<file path="src/rtl/hc_stream_xor.sv">
// hc_stream_xor: keystream prefetch FIFO and valid/ready XOR stage behind the HC stream cipher core
//   clk, reset_n                      : clock, synchronous active-low reset
//   start                             : pulse to re-init the core and flush all local state
//   core_init, core_next              : one-cycle init / keystream-word requests to the core
//   core_ready, core_s, core_s_valid  : core idle level, keystream word and its strobe
//   din_data/valid/ready              : input word handshake
//   dout_data/valid/ready             : output word (din ^ keystream) handshake
//   word_count, busy                  : words output since start, high while initialising
module hc_stream_xor #(
    parameter int FIFO_DEPTH = 4
) (
    input  logic        clk,
    input  logic        reset_n,
    input  logic        start,
    output logic        core_init,
    output logic        core_next,
    input  logic        core_ready,
    input  logic [31:0] core_s,
    input  logic        core_s_valid,
    input  logic [31:0] din_data,
    input  logic        din_valid,
    output logic        din_ready,
    output logic [31:0] dout_data,
    output logic        dout_valid,
    input  logic        dout_ready,
    output logic [31:0] word_count,
    output logic        busy
);
    localparam int AW = $clog2(FIFO_DEPTH);
    localparam logic [AW:0] DEPTH_W = FIFO_DEPTH[AW:0];

    typedef enum logic [1:0] {ST_IDLE, ST_INIT, ST_RUN} state_t;

    state_t        r_state;
    logic [31:0]   r_fifo [FIFO_DEPTH];
    logic [AW-1:0] r_wr;
    logic [AW-1:0] r_rd;
    logic [AW:0]   r_cnt;
    logic          r_pending;
    logic          r_core_init;
    logic          r_core_next;
    logic          r_dout_valid;
    logic [31:0]   r_dout_data;
    logic [31:0]   r_word_count;
    logic          r_busy;
    logic          w_push;
    logic          w_pop;

    // Only a word we actually asked for is captured; stale or spurious strobes are dropped.
    assign w_push    = core_s_valid && r_pending;
    assign din_ready = (r_state == ST_RUN) && (r_cnt != '0) && (!r_dout_valid || dout_ready);
    assign w_pop     = din_valid && din_ready;

    assign core_init  = r_core_init;
    assign core_next  = r_core_next;
    assign dout_data  = r_dout_data;
    assign dout_valid = r_dout_valid;
    assign word_count = r_word_count;
    assign busy       = r_busy;

    always_ff @(posedge clk) begin
        if (!reset_n) begin
            r_state      <= ST_IDLE;
            r_wr         <= '0;
            r_rd         <= '0;
            r_cnt        <= '0;
            r_pending    <= 1'b0;
            r_core_init  <= 1'b0;
            r_core_next  <= 1'b0;
            r_dout_valid <= 1'b0;
            r_dout_data  <= '0;
            r_word_count <= '0;
            r_busy       <= 1'b0;
        end else if (start) begin
            r_state      <= ST_INIT;
            r_wr         <= '0;
            r_rd         <= '0;
            r_cnt        <= '0;
            r_pending    <= 1'b0;
            r_core_init  <= 1'b1;
            r_core_next  <= 1'b0;
            r_dout_valid <= 1'b0;
            r_word_count <= '0;
            r_busy       <= 1'b1;
        end else begin
            r_core_init <= 1'b0;
            r_core_next <= 1'b0;
            // core_ready still reflects the pre-init core while core_init is high.
            if (r_state == ST_INIT && !r_core_init && core_ready) begin
                r_state <= ST_RUN;
                r_busy  <= 1'b0;
            end
            // One outstanding request at most, so a free slot is guaranteed for its word.
            if (w_push) begin
                r_pending <= 1'b0;
            end else if (r_state == ST_RUN && !r_pending && core_ready && r_cnt < DEPTH_W) begin
                r_core_next <= 1'b1;
                r_pending   <= 1'b1;
            end
            if (w_push) begin
                r_fifo[r_wr] <= core_s;
                r_wr         <= r_wr + 1'b1;
            end
            if (w_pop) begin
                r_rd         <= r_rd + 1'b1;
                r_dout_data  <= din_data ^ r_fifo[r_rd];
                r_dout_valid <= 1'b1;
                r_word_count <= r_word_count + 32'd1;
            end else if (r_dout_valid && dout_ready) begin
                r_dout_valid <= 1'b0;
            end
            r_cnt <= r_cnt + {{AW{1'b0}}, w_push} - {{AW{1'b0}}, w_pop};
        end
    end
endmodule

</file>
<file path="config.mk">
export PLATFORM = ihp-sg13g2
export DESIGN_NAME = hc_stream_xor
export DESIGN_NICKNAME = d
export VERILOG_FILES = /design/src/rtl/hc_stream_xor.sv
export SDC_FILE = /design/constraint.sdc
export NUM_CORES = 1
export LEC_CHECK = 0
export BUFFER_PORTS_ARGS = -buffer_cell sg13g2_buf_2
export CORE_AREA = 20 20 191 194
export CTS_CLUSTER_DIAMETER = 150
export DETAILED_ROUTE_END_ITERATION = 7
export DIE_AREA = 0 0 211 214
export PLACE_DENSITY = 0.86
export RECOVER_POWER = 100
export SYNTH_ARGS = -nofsm -noshare
export SYNTH_HDL_FRONTEND = slang
export SYNTH_SLANG_ARGS = --single-unit
export TNS_END_PERCENT = 1
</file>
<file path="constraint.sdc">
create_clock -name clk -period 2.85 [get_ports clk]
set_clock_uncertainty 0.05 [all_clocks]
set_input_delay 0.1425 -clock clk [delete_from_list [all_inputs] [get_ports clk]]
set_output_delay 0.1425 -clock clk [all_outputs]
set_load 0.02 [all_outputs]
</file>
==> results of run 1 <==
-- cell type report --
cell class | count | area share
tie | 207 | 0.06916
sequential | 207 | 0.4668
timing repair buffer | 234 | 0.1017
clock buffer | 33 | 0.06390
clock inverter | 1 | 0.0002506
inverter | 9 | 0.002255
multi-input combinational | 433 | 0.2959
-- logic make-up after synthesis --
group,count (synthesis),share of synthesized area
xor gates and xnor gates,60,0.05078
DFF,207,0.5912
muxes,161,0.2076
AOI/OAI and AO/OA,89,0.04824
buffers and inverters,61,0.03110
other,1,0.0004231
and+or+nand+nor,123,0.07067
-- flip-flops by register name, indices dropped and copies added, names as in the netlist, 2 cells and up, named ones only --
| signal | cells |
|---|---|
| r_cnt | 3 |
| r_state | 2 |
| r_rd | 2 |
| r_wr | 2 |
| dout_data | 32 |
| word_count | 32 |
| r_fifo | 128 |
-- layer usage --
layer / track usage / part of all wire / vias to the layer above
Metal5: 0 / 0 / -
Metal4: 0.002586 / 0.027 / 0
Metal3: 0.1393 / 0.43 / 127
Metal2: 0.2316 / 0.55 / 2839
Metal1: - / - / 3362
-- through the flow --
stage | util | instance area, sq um | hold WS, ns
floorplan | - | 18650 | 0.1790
global placement | 0.6836 | 19810 | 0.2342
detailed placement | 0.6836 | 19810 | 0.2328
CTS | 0.7452 | 21600 | 0.0001021
global route | 0.7494 | 21720 | 0.001875
finish | 0.7494 | 21720 | 0.01712
-- critical path, delay by kind of cell --
kind | cells | cell delay, ns
AND/OR/NAND/NOR | 2 | 0.95
multiplexers | 1 | 0.19
buffers and inverters | 5 | 1.07
-- cell usage in the layout, fill, tap and decap left out --
master	instances
buf_1	121
nor3_1	6
a21oi_2	1
nand2b_1	3
and2_1	4
nor4_1	8
nand2_1	12
dlygate4sd3_1	42
buf_16	28
buf_2	71
buf_8	5
or3_1	7
inv_1	10
a21oi_1	44
nand4_1	11
o21ai_1	42
nor2b_1	2
nand3_1	15
or2_1	3
mux4_1	32
and4_1	4
and3_1	5
dfrbpq_1	207
or4_2	1
or4_1	4
a21o_1	1
a221oi_1	1
xnor2_1	49
tiehi	207
or3_2	3
nor2_1	35
mux2_1	129
xor2_1	11
-- timing repair --
item,CTS,global route
hold endpoints to repair,37,25
endpoints found under the setup margin,0,0
hold buffers,24,18
-- how the worst min path moves through the flow --
stage | startpoint | end | cells past startpoint
3_5_place_dp | r_pending | core_next | 1
6_report | din_data[23] | dout_data[23] | 3
5_1_grt | core_s[22] | r_fifo[3][22] | 2
2_1_floorplan | start | core_init | 1
3_3_place_gp | r_pending | core_next | 1
4_1_cts | core_s[22] | r_fifo[0][22] | 2
-- power by group through the flow --
stage / clock network [mW] / registers [mW] / logic (mW)
finish: 2.36 / 3.95 / 0.164
global route: 2.46 / 3.95 / 0.181
CTS: 2.37 / 3.95 / 0.142
detailed placement: 0 / 3.98 / 0.120
global placement: 0 / 3.98 / 0.119
floorplan: 0 / 3.98 / 0.0647
==> summary.md, run 1 <==
| Metric | Value |
|---|---|
| Outcome | `finished clean` |
| First-pass GRT wire length | `47790 um` |
| Final net count | `1194` |
| Slew margin rel. | `0.6345` |
| CP Max Fanout | `8` |
| Via density | `5.630` |
| Commonest register cell after synthesis | `dfrbpq_1` |
| Beginning of the critical path | `start` |
| Vias in the first global route | `6773` |
| Leak | `597.2 nW` |
| Worst slack at placement | `roughly 1.1 ns` |
| Final Non-Filler Cells | `1124` |
| Count of cell types in the netlist | `34` |
| Placed cell count | `1048` |
| DR pass1 iterations | `4` |
| Register Area | `around 10000 sq um` |
| Synthesized area | `17150 sq um` |
| Maximum clock frequency | `0.4463 GHz` |
| Layout overhead on the synthesized area | `26.65%` |
| Initial DRC count | `272` |
| Final Max Tran Viols | `0` |
| Tap cells | `0` |
| Initial antenna violation count | `0` |
| Critical path class | `in -> reg` |
| Antenna Diode Count | `0` |
| Reg2Reg Depth | `6` |
| Final-report hold violation count | `0` |
| Clock Power Share | `0.364` |
| # Max-Cap Violations | `0` |
| Number of max-fanout violations in the final report | `0` |
| Pwr Density | `297.8 nW/um^2` |
| Internal | `5.572 mW` |
| H-tree levels | `2` |
| Metal3 routed WL | `roughly 13000 um` |
| RR Startpoint | `word_count[0]` |
| Total CTS buffers | `31` |
| Required time worst endpoint | `around 3 ns` |
| Die area | `45150 sq um` |
| Setup TNS | `0 ns` |
| Post-CTS Resized | `0` |
| Wire length on Metal2 | `between 15000 and 20000 um` |
| Layout filler cell count | `roughly 1200` |
| Sw frac | `0.1386` |
| Residual DRC count | `0` |
| Std cell rows | `45` |
| Detailed placer's ending HPWL | `22900 um` |
| CTS tree | `done` |
| Worst-Skew Late Latency | `0.30 ns` |
| Reg2reg end | `word_count[24]` |
| Seq pwr share | `0.611` |
| Worst setup margin | `0.6094 ns` |
| Antenna viol nets, final | `0` |
| Crit path max-delay cell type | `nor4_1` |
| Drt wl/cell | `27.54 um` |
| Syn Area/Cell | `around 24 sq um` |
| Critical path arrival | `2.36 ns` |
| Critical Path End | `r_fifo[0][4]` |
| Worst slew pin tran | `0.9163 ns` |
| Worst path most repeated cell | `buf_2` |
| Core footprint | `between 20000 and 30000 sq um` |
| Area contributors post-synth | `dfrbpq_1, mux2_1, mux4_1` |
| Root Buffer | `buf_8` |
| Critical Path, Cell by Cell | `dlygate4sd3_1, buf_1, inv_1, nand2_1, nor4_1, buf_2, buf_2, mux2_1` |
| Critical Path Sink Type | `flip-flop` |
| Clk slew on worst S/H paths | `0.03 ns` |
| Setup Fix Bufs, Post-CTS | `0` |
| Logic pwr share | `0.025` |
| Final period util | `0.7862` |
| Startpoint types | `input pin` |
| Wire length on Metal4 | `837 um` |
| Width of the die | `around 210 um` |
| Largest net degree at the start of global routing | `9` |
| Top cell type by total area after synthesis | `dfrbpq_1` |
| Die H | `214 um` |
| Starting Density | `0.5917` |
| WL final | `30950 um` |
| Unrepaired setup endpoints after global routing | `false` |
| Worst vdd ir | `13500 uV` |
| Crit path time final | `roughly 2.2 ns` |
| GRT Overall Usage | `0.09051` |
| PortBufs | `139` |
| I/O Pins | `140` |
| Share of cells above drive strength 1 | `0.09698` |
| Largest stage delay, worst path | `0.77 ns` |
| Area of the multi-input gates | `6428 sq um` |
| Synth warnings | `1` |
| CTS Sinks | `207` |
| Post-synthesis sequential area ratio | `0.5912` |
| Synth top cells by count | `dfrbpq_1, mux2_1, xnor2_1` |
| Gate Count Post-Synth | `702` |
| Worst hold path type | `in -> reg` |
| Design Power | `6.470 mW` |
| Max Root-Sink Buffers | `3` |
| FF-to-FF setup slack | `0.87 ns` |
| Most frequent cell after synthesis | `dfrbpq_1` |
| GPL Wtd Cong | `0.5306` |
| Final setup viols | `0` |
| Switching power total | `between 0.8 and 0.9 mW` |
| Area share of the largest cell type after synthesis | `0.5912` |
| Via count | `6328` |
| Remaining global-route overflow | `0` |
| Seq cells post-synth | `slightly above 200` |
(Power assumes the default switching activity.)
==> run 2: changes to the inputs <==
--- a/config.mk
+++ b/config.mk
@@ -6,11 +6,11 @@
 export NUM_CORES = 1
 export LEC_CHECK = 0
 export BUFFER_PORTS_ARGS = -buffer_cell sg13g2_buf_2
-export CORE_AREA = 20 20 191 194
+export CORE_AREA = 20 20 195 198
 export CTS_CLUSTER_DIAMETER = 150
 export DETAILED_ROUTE_END_ITERATION = 7
-export DIE_AREA = 0 0 211 214
-export PLACE_DENSITY = 0.86
+export DIE_AREA = 0 0 215 218
+export PLACE_DENSITY = 0.83
 export RECOVER_POWER = 100
 export SYNTH_ARGS = -nofsm -noshare
 export SYNTH_HDL_FRONTEND = slang
==> constraint.sdc (replaced) <==
create_clock -name clk -period 2.24 [get_ports clk]
set_clock_uncertainty 0.05 [all_clocks]
set_input_delay 0.112 -clock clk [delete_from_list [all_inputs] [get_ports clk]]
set_output_delay 0.112 -clock clk [all_outputs]
set_load 0.02 [all_outputs]
==> run 2 against run 1 <==
Net effect:
- via count barely moved
- worst hold slack improved by 0.012 ns
- largest cell class unchanged
- global-route usage fell by 0.20 points
- core utilization fell by 2.0 points
- critical endpoint is now r_fifo[0][22]
==> summary.md, run 2 (synthesized netlist as in run 1, its figures left out) <==
| Metric | Value |
|---|---|
| Required time worst endpoint | `2.37 ns` |
| Pwr Density | `372.6 nW/um^2` |
| Max Root-Sink Buffers | `3` |
| Area of the multi-input gates | `around 6500 sq um` |
| RR Startpoint | `r_state[1]` |
| Outcome | `finished clean` |
| Unrepaired setup endpoints after global routing | `false` |
| WL final | `30900 um` |
| Hold Path Depth | `3` |
| Final setup viols | `0` |
| Worst hold path type | `in -> reg` |
| Largest net degree at the start of global routing | `9` |
| Setup TNS | `0 ns` |
| Worst slack at placement | `0.6089 ns` |
| Hold_ws | `0.02876 ns` |
| Antenna viol nets, final | `0` |
| Worst-Skew Late Latency | `0.30 ns` |
| Core footprint | `30380 sq um` |
| WHS Endpoint | `dout_data[29]` |
| Post-CTS Resized | `0` |
| Final Max Tran Viols | `0` |
| Drt wl/cell | `between 20 and 30 um` |
| Crit path time final | `1.809 ns` |
| Share of cells above drive strength 1 | `0.09193` |
| GPL Wtd Cong | `0.5148` |
| Layout overhead on the synthesized area | `29.22%` |
| Layout filler cell count | `roughly 1200` |
| Register Area | `10140 sq um` |
| Critical path arrival | `1.94 ns` |
| Die H | `218 um` |
| Placed Area | `~20000 sq um` |
| GRT Overall Usage | `0.08848` |
| Critical path class | `in -> reg` |
| Reg with most FFs | `r_fifo` |
| Final-report hold violation count | `0` |
| Worst vdd ir | `around 4200 uV` |
| Maximum clock frequency | `0.5528 GHz` |
| Residual DRC count | `0` |
| # Max-Cap Violations | `0` |
| Final Core Density | `0.7295` |
| Leak | `around 680 nW` |
| Starting Density | `0.5646` |
| Most frequent cells in the layout | `dfrbpq_1, tiehi, buf_1` |
| Wire length on Metal4 | `between 400 and 500 um` |
| Clk slew on worst S/H paths | `0.03 ns` |
| Reg2reg end | `dout_data[16]` |
| DR pass1 iterations | `4` |
| Total CTS buffers | `31` |
| Worst setup margin | `roughly 0.43 ns` |
| Largest register FFs | `128` |
| Die area | `46870 sq um` |
| Tap cells | `0` |
| Final net count | `about 1200` |
| PortBufs | `139` |
| CTS Sinks | `about 210` |
| Startpoint types | `input pin` |
| Reg2Reg Depth | `7` |
| Root Buffer | `buf_8` |
| Detailed placer's ending HPWL | `23140 um` |
| Std cell rows | `46` |
| Vias in the first global route | `roughly 7000` |
| First-pass GRT wire length | `48680 um` |
| FF-to-FF setup slack | `0.48 ns` |
| CTS tree | `done` |
| Remaining global-route overflow | `0` |
| Width of the die | `215 um` |
| Placed cell count | `~1100` |
| CP Max Fanout | `8` |
| Hold path startpoint | `din_data[29]` |
| Critical Path Sink Type | `flip-flop` |
| Final period util | `0.8075` |
| I/O Pins | `140` |
| Via count | `6326` |
| Final Cell Area | `roughly 22000 sq um` |
| Design Power | `8.258 mW` |
| Slew margin rel. | `0.7792` |
| Via density | `5.487` |
| Worst slew pin tran | `roughly 0.55 ns` |
| Antenna Diode Count | `0` |
| H-tree levels | `2` |
| Initial antenna violation count | `0` |
| Metal3 routed WL | `12890 um` |
| Wire length on Metal2 | `roughly 18000 um` |
| Initial DRC count | `around 190` |
| Number of max-fanout violations in the final report | `0` |
| Final Non-Filler Cells | `1153` |
-- run 2: layout make-up --
cell class,instances,area share
tie cells,207,0.06779
flip-flops and latches,207,0.4576
clock buffers,33,0.06263
repair buffers,263,0.1185
clock inverters,1,0.0002456
inverters,9,0.002210
multi-input cells,433,0.2910
-- run 2: metal layers --
metal	vias to the layer above	part of all wire	GRT usage
Metal1	3417	-	-
Metal3	80	0.42	0.1325
Metal5	-	0.00023	0
Metal2	2827	0.57	0.2297
Metal4	2	0.015	0.001303
-- run 2: worst max-delay path by stage --
stage                             start             end  slack (ns)  depth (start not counted)
after global placement          reset_n   r_fifo[2][12]        0.67                          5
after CTS                         start    r_fifo[2][5]        0.59                          7
after floorplan           word_count[0]  word_count[31]        0.82                          8
after detailed placement        reset_n    r_fifo[2][5]        0.61                          5
after global routing         r_state[1]   dout_data[16]        0.24                          7
final                             start   r_fifo[0][22]        0.43                          7
-- run 2: worst max-delay path, stage by stage --
cell and delay (ns):
dlygate4sd3_1 0.36, buf_1 0.11, inv_1 0.06, nand2_1 0.19, nor4_1 0.52, buf_1 0.36, mux2_1 0.23
-- run 2: power breakdown --
group / switching, mW / total [mW] / internal, mW
clock network: 1.03 / 3.00 / 1.97
registers: 0.00421 / 5.03 / 5.02
logic: 0.114 / 0.234 / 0.120
total: 1.15 / 8.26 / 7.11
-- run 2: what timing repair did --
item                                   CTS  global route
endpoints found under the hold margin  162             0
setup buffers                            0             0
hold buffers                            66             0
